File: src/rtl/mat_lpf_ctrl_pkg.sv
// rtl/mat_lpf_ctrl_pkg.sv - shared states and widths for the image low-pass frame sequencer
package mat_lpf_ctrl_pkg;

    typedef enum logic [1:0] {
        S_IDLE  = 2'd0,
        S_READ  = 2'd1,
        S_FLUSH = 2'd2,
        S_DONE  = 2'd3
    } state_t;

    localparam int PIX_W     = 8;
    localparam int SUM_W     = 10;
    localparam int KSHIFT    = 2;
    localparam int FLUSH_CYC = 3;

endpackage

File: src/rtl/mat_lpf_ctrl_lpf3_taps.sv
// rtl/mat_lpf_ctrl_lpf3_taps.sv - 3-stage tagged tap line with the [1 2 1]/4 kernel
module lpf3_taps
    import mat_lpf_ctrl_pkg::*;
#(
    parameter int COLS       = 16,
    parameter int ADDR_WIDTH = 8,
    parameter int COL_W      = 4
) (
    input  logic                  clk,
    input  logic                  rst,
    input  logic                  i_en,
    input  logic                  i_v,
    input  logic [PIX_W-1:0]      i_d,
    input  logic [COL_W-1:0]      i_col,
    input  logic [ADDR_WIDTH-1:0] i_addr,
    output logic                  o_win_v,
    output logic [ADDR_WIDTH-1:0] o_addr,
    output logic [PIX_W-1:0]      o_q
);

    localparam logic [COL_W:0] C_ONE = (COL_W+1)'(1);
    localparam logic [COL_W:0] C_HI  = (COL_W+1)'(COLS - 2);

    logic [2:0]            r_v;
    logic [PIX_W-1:0]      r_d0, r_d1, r_d2;
    logic [COL_W-1:0]      r_col0, r_col1, r_col2;
    logic [ADDR_WIDTH-1:0] r_addr0, r_addr1;
    logic [COL_W:0]        w_c0, w_c1, w_c2;

    always_ff @(posedge clk) begin
        if (rst) begin
            r_v     <= '0;
            r_d0    <= '0;
            r_d1    <= '0;
            r_d2    <= '0;
            r_col0  <= '0;
            r_col1  <= '0;
            r_col2  <= '0;
            r_addr0 <= '0;
            r_addr1 <= '0;
        end else if (i_en) begin
            r_v     <= {r_v[1:0], i_v};
            r_d0    <= i_d;
            r_d1    <= r_d0;
            r_d2    <= r_d1;
            r_col0  <= i_col;
            r_col1  <= r_col0;
            r_col2  <= r_col1;
            r_addr0 <= i_addr;
            r_addr1 <= r_addr0;
        end
    end

    // Consecutive columns around an interior centre can only come from one row.
    assign w_c0    = {1'b0, r_col0};
    assign w_c1    = {1'b0, r_col1};
    assign w_c2    = {1'b0, r_col2};
    assign o_win_v = (&r_v) && (w_c1 >= C_ONE) && (w_c1 <= C_HI)
                     && (w_c0 == w_c1 + C_ONE) && (w_c2 + C_ONE == w_c1);
    assign o_addr  = r_addr1;
    assign o_q     = PIX_W'((SUM_W'(r_d2) + (SUM_W'(r_d1) << 1) + SUM_W'(r_d0)) >> KSHIFT);

endmodule

File: src/rtl/mat_lpf_ctrl.sv
// rtl/mat_lpf_ctrl.sv - frame sequencer: source scan, 3-tap low-pass, destination write; MAT_LPF_CTRL_STALL_EN adds stall
module mat_lpf_ctrl
    import mat_lpf_ctrl_pkg::*;
#(
    parameter int ADDR_WIDTH = 8,
    parameter int COLS       = 16,
    parameter int ROWS       = 16
) (
    input  logic                  clk,
    input  logic                  rst,
    input  logic                  start,
`ifdef MAT_LPF_CTRL_STALL_EN
    input  logic                  stall,
`endif
    output logic                  busy,
    output logic                  done,
    output logic [ADDR_WIDTH-1:0] src_addr,
    output logic                  src_oe,
    input  logic [PIX_W-1:0]      src_rd_q,
    output logic [ADDR_WIDTH-1:0] dst_addr,
    output logic                  dst_we,
    output logic [PIX_W-1:0]      dst_wr_q
);

    localparam int                    COL_W     = $clog2(COLS);
    localparam logic [ADDR_WIDTH-1:0] LAST_ADDR = ADDR_WIDTH'(ROWS*COLS - 1);
    localparam logic [COL_W-1:0]      LAST_COL  = COL_W'(COLS - 1);

    state_t                r_state, w_next;
    logic [ADDR_WIDTH-1:0] r_addr;
    logic [COL_W-1:0]      r_col;
    logic [1:0]            r_flush;
    logic                  r_rd_v;
    logic [COL_W-1:0]      r_rd_col;
    logic [ADDR_WIDTH-1:0] r_rd_addr;
    logic                  r_skid_v;
    logic [PIX_W-1:0]      r_skid_d;
    logic                  r_we;
    logic [ADDR_WIDTH-1:0] r_dst_addr;
    logic [PIX_W-1:0]      r_dst_q;
    logic                  w_stall, w_adv, w_issue, w_win_v;
    logic [PIX_W-1:0]      w_rd_d, w_tap_q;
    logic [ADDR_WIDTH-1:0] w_tap_addr;

`ifdef MAT_LPF_CTRL_STALL_EN
    assign w_stall = stall;
`else
    assign w_stall = 1'b0;
`endif
    assign w_adv   = !w_stall;
    assign w_issue = (r_state == S_READ) && w_adv;

    always_ff @(posedge clk) begin
        if (rst)        r_state <= S_IDLE;
        else if (w_adv) r_state <= w_next;
    end

    always_comb begin
        w_next   = r_state;
        busy     = (r_state != S_IDLE);
        done     = (r_state == S_DONE) && w_adv;
        src_oe   = w_issue;
        dst_we   = r_we && w_adv;
        case (r_state)
            S_IDLE:  if (start) w_next = S_READ;
            S_READ:  if (r_addr == LAST_ADDR) w_next = S_FLUSH;
            S_FLUSH: if (r_flush == 2'(FLUSH_CYC - 1)) w_next = S_DONE;
            S_DONE:  w_next = S_IDLE;
            default: w_next = S_IDLE;
        endcase
    end

    always_ff @(posedge clk) begin
        if (rst) begin
            r_addr  <= '0;
            r_col   <= '0;
            r_flush <= '0;
        end else if (w_adv) begin
            case (r_state)
                S_IDLE: begin
                    if (start) begin
                        r_addr <= '0;
                        r_col  <= '0;
                    end
                end
                S_READ: begin
                    if (r_addr != LAST_ADDR) begin
                        r_addr <= r_addr + ADDR_WIDTH'(1);
                        r_col  <= (r_col == LAST_COL) ? '0 : r_col + COL_W'(1);
                    end
                end
                S_FLUSH: r_flush <= r_flush + 2'd1;
                default: r_flush <= '0;
            endcase
        end
    end

    // Data for a read returns while the line may be stalled; park it until the taps move.
    always_ff @(posedge clk) begin
        if (rst) begin
            r_rd_v    <= 1'b0;
            r_rd_col  <= '0;
            r_rd_addr <= '0;
            r_skid_v  <= 1'b0;
            r_skid_d  <= '0;
        end else if (w_adv) begin
            r_rd_v    <= w_issue;
            r_rd_col  <= r_col;
            r_rd_addr <= r_addr;
            r_skid_v  <= 1'b0;
        end else if (r_rd_v && !r_skid_v) begin
            r_skid_v  <= 1'b1;
            r_skid_d  <= src_rd_q;
        end
    end

    assign w_rd_d = r_skid_v ? r_skid_d : src_rd_q;

    lpf3_taps #(
        .COLS       (COLS),
        .ADDR_WIDTH (ADDR_WIDTH),
        .COL_W      (COL_W)
    ) u_taps (
        .clk     (clk),
        .rst     (rst),
        .i_en    (w_adv),
        .i_v     (r_rd_v),
        .i_d     (w_rd_d),
        .i_col   (r_rd_col),
        .i_addr  (r_rd_addr),
        .o_win_v (w_win_v),
        .o_addr  (w_tap_addr),
        .o_q     (w_tap_q)
    );

    always_ff @(posedge clk) begin
        if (rst) begin
            r_we       <= 1'b0;
            r_dst_addr <= '0;
            r_dst_q    <= '0;
        end else if (w_adv) begin
            r_we <= w_win_v;
            if (w_win_v) begin
                r_dst_addr <= w_tap_addr;
                r_dst_q    <= w_tap_q;
            end
        end
    end

    assign src_addr = r_addr;
    assign dst_addr = r_dst_addr;
    assign dst_wr_q = r_dst_q;

endmodule

File: config.mk
export PLATFORM = asap7
export DESIGN_NAME = mat_lpf_ctrl
export DESIGN_NICKNAME = d
export VERILOG_FILES = /design/src/rtl/mat_lpf_ctrl_pkg.sv /design/src/rtl/mat_lpf_ctrl_lpf3_taps.sv /design/src/rtl/mat_lpf_ctrl.sv
export SDC_FILE = /design/constraint.sdc
export NUM_CORES = 1
export LEC_CHECK = 0
export BUFFER_PORTS_ARGS = -buffer_cell BUFx4_ASAP7_75t_R
export CAP_MARGIN = 20
export CORE_UTILIZATION = 59
export CORNER = BC
export CTS_CLUSTER_SIZE = 14
export DETAILED_ROUTE_END_ITERATION = 6
export HOLD_SLACK_MARGIN = 3.0
export PLACE_DENSITY = 0.83
export SYNTH_ARGS = -nofsm -noshare
export SYNTH_HDL_FRONTEND = slang
export SYNTH_SLANG_ARGS = --single-unit
File: constraint.sdc
# times in ps, capacitances in fF
create_clock -name clk -period 291 [get_ports clk]
set_input_delay 29.1 -clock clk [delete_from_list [all_inputs] [get_ports clk]]
set_output_delay 29.1 -clock clk [all_outputs]
set_load 10 [all_outputs]
==> flow_summary.json, run 1 <==
{
  "grt_pass1_wl_mm": 1.47,
  "cts_htree_levels": 3,
  "antennaDiodeCount": 0,
  "die_height_um": 12.2,
  "synth-simple-area-share_pct": 21.1,
  "synth_xor_area_share_pct": 5.00,
  "syn_area_um2": 61.2,
  "crit_family": "adder cells",
  "worst_slack_ps": 0.494,
  "grt_use_total_pct": 7.40,
  "synth_comb_area_leader": "simple AND/OR/NAND/NOR gates",
  "worstMarginPinSlew_ps": 103,
  "post-place-ws_ps": -1.81,
  "syn_avg_cell_area_um2": 0.137,
  "status": "completed",
  "drv_slew": 0,
  "num_io_pins": 39,
  "mostFrequentLayoutCell": "DFFHQNx1",
  "place_hpwl_um": 607,
  "path_common_cell": "MAJx2",
  "die-area_um2": 149,
  "vdd_drop_max_v": 0.00462,
  "arrival_ps": 331,
  "rsz0062_at_grt": "yes",
  "rows": 37,
  "critical_path.max_fanout": 3,
  "clock_latency_ps": 51,
  "core_region_area_um2": 101,
  "synth_fa_ha_area_share_pct": 3.74,
  "relSlewSlack_pct": 67.8,
  "skew_ps": 5.53,
  "hold_viol": 0,
  "setup_viol": 0,
  "cap_violations": 0,
  "cp-end-kind": "flip-flop",
  "routed-via-count": 3578,
  "power_mw": 0.937,
  "wl_per_cell_um": 1.48,
  "cp-start-kind": "flip-flop",
  "synthToLayoutAreaGrowth_pct": 13.1,
  "period_needed_ps": 291,
  "clock_path_buffers": 2,
  "clkTransAtPathRegs_ps": 36,
  "hold_class": "primary input to flip-flop",
  "drive_gt1_share_pct": 32.1,
  "path_buf_inv": 2,
  "cpPeakStageDelay_ps": 63,
  "grt_pass1_vias": 3366,
  "final_cell_mix": "101 x DFFHQNx1, 71 x NOR2x1, 69 x INVx1, 38 x BUFx4, 27 x BUFx2",
  "viasPerCell": 6.16,
  "cts_num_sinks": 101,
  "crit_chain": "INVx1 -> FAx1 -> FAx1 -> INVx1 -> MAJx2 -> MAJx2 -> OA21x2 -> MAJx2 -> AO21x1 -> AOI21x1",
  "first_iter_violations": 118,
  "ys_types": 35,
  "place_congestion": 0.559,
  "criticalPathCategory": "flip-flop to flip-flop",
  "cp.required_ps": 331,
  "die_w_um": 12.2,
  "period_share_pct": 99.8,
  "cts_root_buf": "BUFx2",
  "powerDensity_nw_per_um2": 13500,
  "yosys_warnings": 1,
  "ant_nets": 0,
  "finalWirelength_um": 857,
  "synth_cells": 447,
  "cp_slowest_cell": "FAx1",
  "cts_tree": "built",
  "syn_nets": 466,
  "synth-seq-cells": 101,
  "fmax_mhz": 3440,
  "synth_compound_area_share_pct": 13.6,
  "nets": 521,
  "ys_seq_area_share_pct": 48.1,
  "portBuffers": 38,
  "firstDrtPassIters": 4,
  "cts_buffers": 9,
  "drc_errors": 0,
  "p_leak_nw": 43.6,
  "grt_max_degree": 36,
  "grt_overflow": 0,
  "tns_ps": 0,
  "initial_core_util_pct": 60.4
}
-- synth_stat cells --
cell | count | area, µm²
BUFx2 | 18 | 1.31
OR3x2 | 1 | 0.102
OA22x2 | 3 | 0.437
AO21x1 | 20 | 1.75
INVx4 | 1 | 0.0875
BUFx4 | 1 | 0.102
OR2x2 | 5 | 0.437
MAJx2 | 5 | 0.656
OR5x1 | 1 | 0.117
OAI22x1 | 3 | 0.437
OR4x1 | 8 | 0.816
AO22x1 | 1 | 0.131
XOR2x2 | 8 | 1.28
INVx1 | 69 | 3.02
DFFHQNx1 | 101 | 29.5
OA21x2 | 8 | 0.816
FAx1 | 8 | 1.63
AO32x1 | 6 | 0.700
XNOR2x2 | 10 | 1.60
OR4x2 | 1 | 0.117
AO222x2 | 1 | 0.175
OAI21x1 | 5 | 0.583
AOI21x1 | 8 | 0.933
BUFx3 | 1 | 0.0875
AO221x1 | 2 | 0.292
AND4x2 | 1 | 0.117
XNOR2x1 | 1 | 0.175
AND3x1 | 15 | 1.31
NOR2x1 | 71 | 6.21
AO21x2 | 1 | 0.102
OR3x1 | 7 | 0.612
OA211x2 | 17 | 1.98
AND2x2 | 16 | 1.40
BUFx6f | 4 | 0.583
NAND2x1 | 19 | 1.66
-- worst register-to-register path: stages (launching register included) --
cell	delay [ps]
DFFHQNx1	45
INVx1	14
FAx1	63
FAx1	38
INVx1	12
MAJx2	22
MAJx2	22
OA21x2	20
MAJx2	20
AO21x1	17
AOI21x1	8
-- logic make-up (layout without fill, tap and decap cells) --
logic type | Yosys count | count (layout)
xor+xnor | 19 | 19
simple gates | 145 | 145
compound gates | 75 | 75
buf+inv | 94 | 154
fa+ha+maj | 13 | 13
flops | 101 | 101
-- sequential cells by signal, indices dropped and copies added, names as in the netlist --
name            flops
r_flush             2
u_taps.r_col2       4
u_taps.r_d0         8
r_rd_v              1
dst_addr            8
u_taps.r_d2         8
r_col               4
u_taps.r_col1       4
dst_wr_q            8
u_taps.r_v          3
r_state             2
u_taps.r_col0       4
r_rd_addr           8
u_taps.r_d1         8
r_rd_col            4
r_we                1
src_addr            8
u_taps.o_addr       8
u_taps.r_addr0      8
-- where the power goes --
| group | switching, mW | internal [mW] |
|---|---|---|
| Sequential | 0.0130 | 0.537 |
| Clock | 0.176 | 0.0850 |
| Combinational | 0.0671 | 0.0587 |
-- what timing repair did --
action,4_1_cts,5_1_grt
setup endpoints to repair,1,1
pin swaps,1,2
setup buffers,3,4
hold buffers,8,8
endpoints found under the hold margin,8,8
resized for setup,0,1
-- layout make-up --
type | count | area, µm²
flip-flops and latches | 101 | 29.5
well taps | 74 | 2.16
inverters | 70 | 3.11
repair buffers | 68 | 6.33
clock inverters | 4 | 0.569
multi-input cells | 252 | 26.6
fillers | 477 | 32.2
clock buffers | 12 | 1.04
-- layer usage --
layer  wire [µm]  track usage, %
M5            27            2.93
M3           423            14.4
M6             0               0
M7             0               0
M2           338            16.4
M4            67            2.65
-- stage by stage --
step           cell area, µm²  hold WS, ps  util, %  instances
5_1_grt                  69.3         9.06     68.3        581
6_report                 69.3         10.8     68.3        581
3_5_place_dp             65.9         33.0     64.9        542
2_1_floorplan            61.2         26.5        -        447
4_1_cts                  68.3         3.36     67.4        569
3_3_place_gp             65.9         32.9     64.9        542
-- worst paths after layout --
check	cells after the start	slack, ps	startpoint	end
hold / removal	2	11	rst	r_rd_addr[5]
setup reg to reg	10	0.5	u_taps.r_d1[1]	dst_wr_q[7]
hold reg to reg	1	31	r_rd_col[2]	u_taps.r_col0[2]
setup / recovery	10	0.5	u_taps.r_d1[1]	dst_wr_q[7]
(Power assumes the default switching activity.)
==> run 2: changes to the inputs <==
MAX_ROUTING_LAYER = M5   (was unset)
==> run 2 against run 1 <==
Clock-buffer cell count decreased by 1. Largest power group unchanged. Global-route usage increased by 2.1 points. Largest cell class unchanged. Clock power rose by 19%.
==> flow_summary.json, run 2 (synthesized netlist as in run 1, its figures left out) <==
{
  "path_common_cell": "MAJx2",
  "vdd_drop_max_v": 0.00420,
  "seq_area_um2": 29.5,
  "cp_slowest_cell": "FAx1",
  "relSlewSlack_pct": 67.8,
  "cp.required_ps": 332,
  "grt_pass1_vias": 3396,
  "cts_htree_levels": 3,
  "die-area_um2": 149,
  "antennaDiodeCount": 0,
  "reg2reg_depth": 11,
  "wl_per_cell_um": 1.46,
  "cts_root_buf": "BUFx2",
  "first_iter_violations": 163,
  "synthToLayoutAreaGrowth_pct": 13.8,
  "worst_slack_ps": 4.55,
  "dpl-instance-area_um2": 65.9,
  "whs_path_depth": 2,
  "cts_num_sinks": 101,
  "period_share_pct": 98.4,
  "cts_resized": 0,
  "rsz0062_at_grt": "yes",
  "post-place-ws_ps": -3.43,
  "tns_ps": 0,
  "period_needed_ps": 286,
  "drive_gt1_share_pct": 32.1,
  "cap_violations": 0,
  "arrival_ps": 327,
  "drc_errors": 0,
  "nets": 522,
  "skew_ps": 5.69,
  "setup_viol": 0,
  "grt_use_total_pct": 9.55,
  "layout.cells.non_filler": 582,
  "fin_area_um2": 69.7,
  "cpPeakStageDelay_ps": 46,
  "grt_overflow": 0,
  "clock_path_buffers": 2,
  "final_cell_mix": "101 x DFFHQNx1, 71 x NOR2x1, 69 x INVx1, 38 x BUFx4, 25 x BUFx2",
  "portBuffers": 38,
  "num_io_pins": 39,
  "status": "completed",
  "hold_viol": 0,
  "place_congestion": 0.569,
  "fill_cells": 473,
  "multi_input_area_um2": 26.6,
  "fin_hold_ws_ps": 8.38,
  "cp-end-kind": "flip-flop",
  "firstDrtPassIters": 4,
  "grt_pass1_wl_mm": 1.47,
  "dp_cells": 542,
  "power_mw": 0.987,
  "grt_max_degree": 36,
  "rows": 37,
  "place_hpwl_um": 610,
  "rrSetupSlack_ps": 5,
  "core_region_area_um2": 101,
  "worstMarginPinSlew_ps": 103,
  "p_leak_nw": 44.0,
  "critical_path.max_fanout": 2,
  "clock_latency_ps": 52,
  "criticalPathCategory": "flip-flop to flip-flop",
  "mostFrequentLayoutCell": "DFFHQNx1",
  "viasPerCell": 6.15,
  "drv_slew": 0,
  "clkTransAtPathRegs_ps": 38,
  "die_height_um": 12.2,
  "cts_tree": "built",
  "powerDensity_nw_per_um2": 14200,
  "cp-start-kind": "flip-flop",
  "fmax_mhz": 3490,
  "hold_class": "primary input to flip-flop",
  "utilization_pct": 68.7,
  "finalWirelength_um": 852,
  "cts_buffers": 9,
  "crit_chain": "INVx1 -> FAx1 -> OR3x1 -> FAx1 -> INVx1 -> MAJx2 -> MAJx2 -> OA21x2 -> MAJx2 -> AO21x1 -> AOI21x1",
  "routed-via-count": 3577,
  "die_w_um": 12.2,
  "initial_core_util_pct": 60.4,
  "ant_nets": 0
}
-- run 2: changes by cell type in the layout (fill, tap and decap cells not counted) --
cell / before / now
BUFx12: 1 / 0
BUFx2: 27 / 25
BUFx24: 0 / 1
BUFx3: 13 / 14
BUFx4f: 0 / 1
INVx3: 2 / 0
INVx5: 1 / 3
INVx8: 0 / 1
OR3x1: 6 / 7
OR3x2: 2 / 1
-- run 2: what timing repair did --
action / in CTS / in global routing
endpoints found under the setup margin: 1 / 1
setup buffers: 2 / 6
hold buffers: 16 / 0
hold endpoints to repair: 8 / 0
pin swaps: 2 / 4
-- run 2: final cells by class --
class                   instances  area share, %
flip-flops and latches        101           42.3
multi-input cells             252           38.2
repair buffers                 69           9.20
inverters                      70           4.46
well taps                      74           3.10
clock buffers                  11           1.74
clock inverters                 5           1.11
-- run 2: final timing paths --
check                      start               end
setup / recovery  u_taps.r_d0[1]       dst_wr_q[7]
hold / removal               rst       r_rd_col[2]
setup reg to reg  u_taps.r_d0[1]       dst_wr_q[7]
hold reg to reg      r_rd_col[3]  u_taps.r_col0[3]
-- run 2: critical path, delay by kind of cell (launching register included) --
kind                       cells  cell delay, ps
adders and majority gates      5             131
and+or+nand+nor                1              29
AOI/OAI and AO/OA              3              45
buffers and inverters          2              25
DFF                            1              46
-- run 2: per-layer routing --
metal / track usage [%] / wire (µm)
M6: - / 0
M2: 16.9 / 350
M4: 1.90 / 53
M7: - / 0
M3: 14.5 / 427
M5: 2.54 / 20
-- run 2: power breakdown --
group / internal (mW) / leakage (nW) / switching (mW)
clock: 0.115 / 1.40 / 0.195
sequential: 0.537 / 16.6 / 0.0130
combinational: 0.0598 / 26.1 / 0.0673
==> run 3: changes to the inputs <==
CELL_PAD_IN_SITES_DETAIL_PLACEMENT = 2   (was unset)
CELL_PAD_IN_SITES_GLOBAL_PLACEMENT = 2   (was unset)
CORE_UTILIZATION = 40   (was 59)
==> run 3 against run 2 <==
Total power fell by 2.6%. Clock skew fell by 2.1 ps. Sequential share of layout area rose by 0.51 points. First-iteration DRC count fell by 50%. Combinational power fell by 3%. Setup slack improved by 3.2 ps. Critical endpoint unchanged. Largest power group unchanged.
==> flow_summary.json, run 3 (synthesized netlist as in run 1, its figures left out) <==
{
  "nets": 511,
  "cts_htree_levels": 3,
  "setup.worst_path.start": "u_taps.r_d1[1]",
  "layout.cells.non_filler": 584,
  "grt_max_degree": 31,
  "mostFrequentLayoutCell": "DFFHQNx1",
  "rows": 45,
  "cp.required_ps": 330,
  "p_leak_nw": 43.3,
  "r2r_start": "u_taps.r_d1[1]",
  "grt_overflow": 0,
  "cts_buffers": 9,
  "period_share_pct": 97.3,
  "m2_length_um": 444,
  "ant_nets": 0,
  "wl_m3_um": 503,
  "worst_slack_ps": 7.71,
  "drive_gt1_share_pct": 30.2,
  "cts_root_buf": "BUFx4",
  "hold_viol": 0,
  "fill_cells": 929,
  "die-area_um2": 207,
  "firstDrtPassIters": 2,
  "crit_family": "adder cells",
  "dp_cells": 559,
  "viasPerCell": 6.07,
  "arrival_ps": 323,
  "rrSetupSlack_ps": 8,
  "cpPeakStageDelay_ps": 63,
  "initial_core_util_pct": 40.9,
  "drc_errors": 0,
  "cap_violations": 0,
  "die_w_um": 14.4,
  "power_mw": 0.962,
  "wl_m4_um": 45,
  "place_congestion": 0.537,
  "r2r-end": "dst_wr_q[7]",
  "skew_ps": 3.58,
  "critical_path.max_fanout": 3,
  "die_height_um": 14.4,
  "period_needed_ps": 283,
  "crit_chain": "INVx1 -> FAx1 -> FAx1 -> INVx1 -> MAJx2 -> MAJx2 -> OA21x2 -> MAJx2 -> AO21x1 -> AOI21x1",
  "finalWirelength_mm": 1.02,
  "whs_path_depth": 3,
  "num_io_pins": 39,
  "grt_pass1_wl_mm": 1.72,
  "criticalPathCategory": "flip-flop to flip-flop",
  "setup_viol": 0,
  "cp-start-kind": "flip-flop",
  "routed-via-count": 3544,
  "wl_per_cell_um": 1.74,
  "cp-end-kind": "flip-flop",
  "relSlewSlack_pct": 67.2,
  "path_buf_inv": 2,
  "fmax_mhz": 3530,
  "clock_path_buffers": 2,
  "core_region_area_um2": 150,
  "portBuffers": 38,
  "powerDensity_nw_per_um2": 14000,
  "vdd_drop_max_v": 0.00378,
  "hold_class": "primary input to flip-flop",
  "clock_latency_ps": 49,
  "place_hpwl_um": 745,
  "critical_path.endpoint": "dst_wr_q[7]",
  "drv_slew": 0,
  "cts_num_sinks": 101,
  "path_common_cell": "MAJx2",
  "cts_tree": "built",
  "cp_slowest_cell": "FAx1",
  "grt_pass1_vias": 3717,
  "antennaDiodeCount": 0,
  "crit_cells": 10,
  "status": "completed",
  "synthToLayoutAreaGrowth_pct": 12.5,
  "first_iter_violations": 81,
  "fin_hold_ws_ps": 8.21,
  "tns_ps": 0,
  "clkTransAtPathRegs_ps": 20,
  "reg2reg_depth": 10,
  "grt_use_total_pct": 8.34,
  "post-place-ws_ps": -2.03,
  "worstMarginPinSlew_ps": 105,
  "final_cell_mix": "101 x DFFHQNx1, 71 x NOR2x1, 69 x INVx1, 47 x BUFx4, 20 x AO21x1"
}
run 3: cell count changes in the layout (fill, tap and decap cells not counted):
cell and change:
BUFx2 -16, BUFx4 +9, BUFx3 -3, INVx5 -3, BUFx12 +2, BUFx24 -1
BUFx4f -1, CKINVDCx5p33 -1, INVx3 +1, INVx8 -1
run 3: area by class of cell:
cell class | instances | area [µm²] | area share (%)
Tap cell | 90 | 2.62 | 3.81
Sequential cell | 101 | 29.5 | 42.8
Inverter | 70 | 3.11 | 4.51
Clock inverter | 1 | 0.0729 | 0.106
Clock buffer | 12 | 1.46 | 2.12
Timing Repair Buffer | 58 | 5.57 | 8.09
Multi-Input combinational cell | 252 | 26.6 | 38.6
run 3: metrics by stage:
stage	instance area (µm²)	util (%)
detailed placement	66.4	44.4
finish	68.9	46.0
global placement	66.4	44.4
CTS	68.6	45.9
floorplan	61.2	-
global route	68.9	46.0
run 3: worst register-to-register path, delay by kind of cell, from the launching register on:
family                     cells  stage delay, ps
DFF                            1              42
adders and majority gates      5             160
buffers and inverters          2              27
AOI/OAI and AO/OA              3              46
run 3: per-layer routing:
metal  up-vias  part of all wire, %  GRT usage (%)
M4          27                  4.4           2.09
M5           0                  2.5           2.10
M2        1927                   44           13.9
M6           0                    0              -
M3         101                   49           13.1
M7           -                    0              -
M1        1489                    -              -
run 3: worst min-delay path by stage:
stage / from / to / slack, ps
6_report: src_rd_q[0] / u_taps.r_d0[0] / 8
2_1_floorplan: rst / r_rd_addr[2] / 27
5_1_grt: src_rd_q[2] / u_taps.r_d0[2] / 5
3_5_place_dp: r_rd_col[1] / u_taps.r_col0[1] / 33
3_3_place_gp: r_rd_v / u_taps.r_v[0] / 33
4_1_cts: src_rd_q[0] / u_taps.r_d0[0] / 6
run 3: timing repair:
action / CTS / global route
endpoints found under the hold margin: 8 / 0
setup endpoints to repair: 1 / 1
setup buffers: 1 / 3
cloned: 0 / 0
pin swaps: 1 / 4
gates resized for setup: 0 / 0
hold buffers: 8 / 0
run 3: report_power, final:
part / internal, mW / switching (mW) / total [mW]
clock: 0.127 / 0.163 / 0.290
combinational: 0.0562 / 0.0672 / 0.123
sequential: 0.536 / 0.0132 / 0.549
total: 0.719 / 0.243 / 0.962
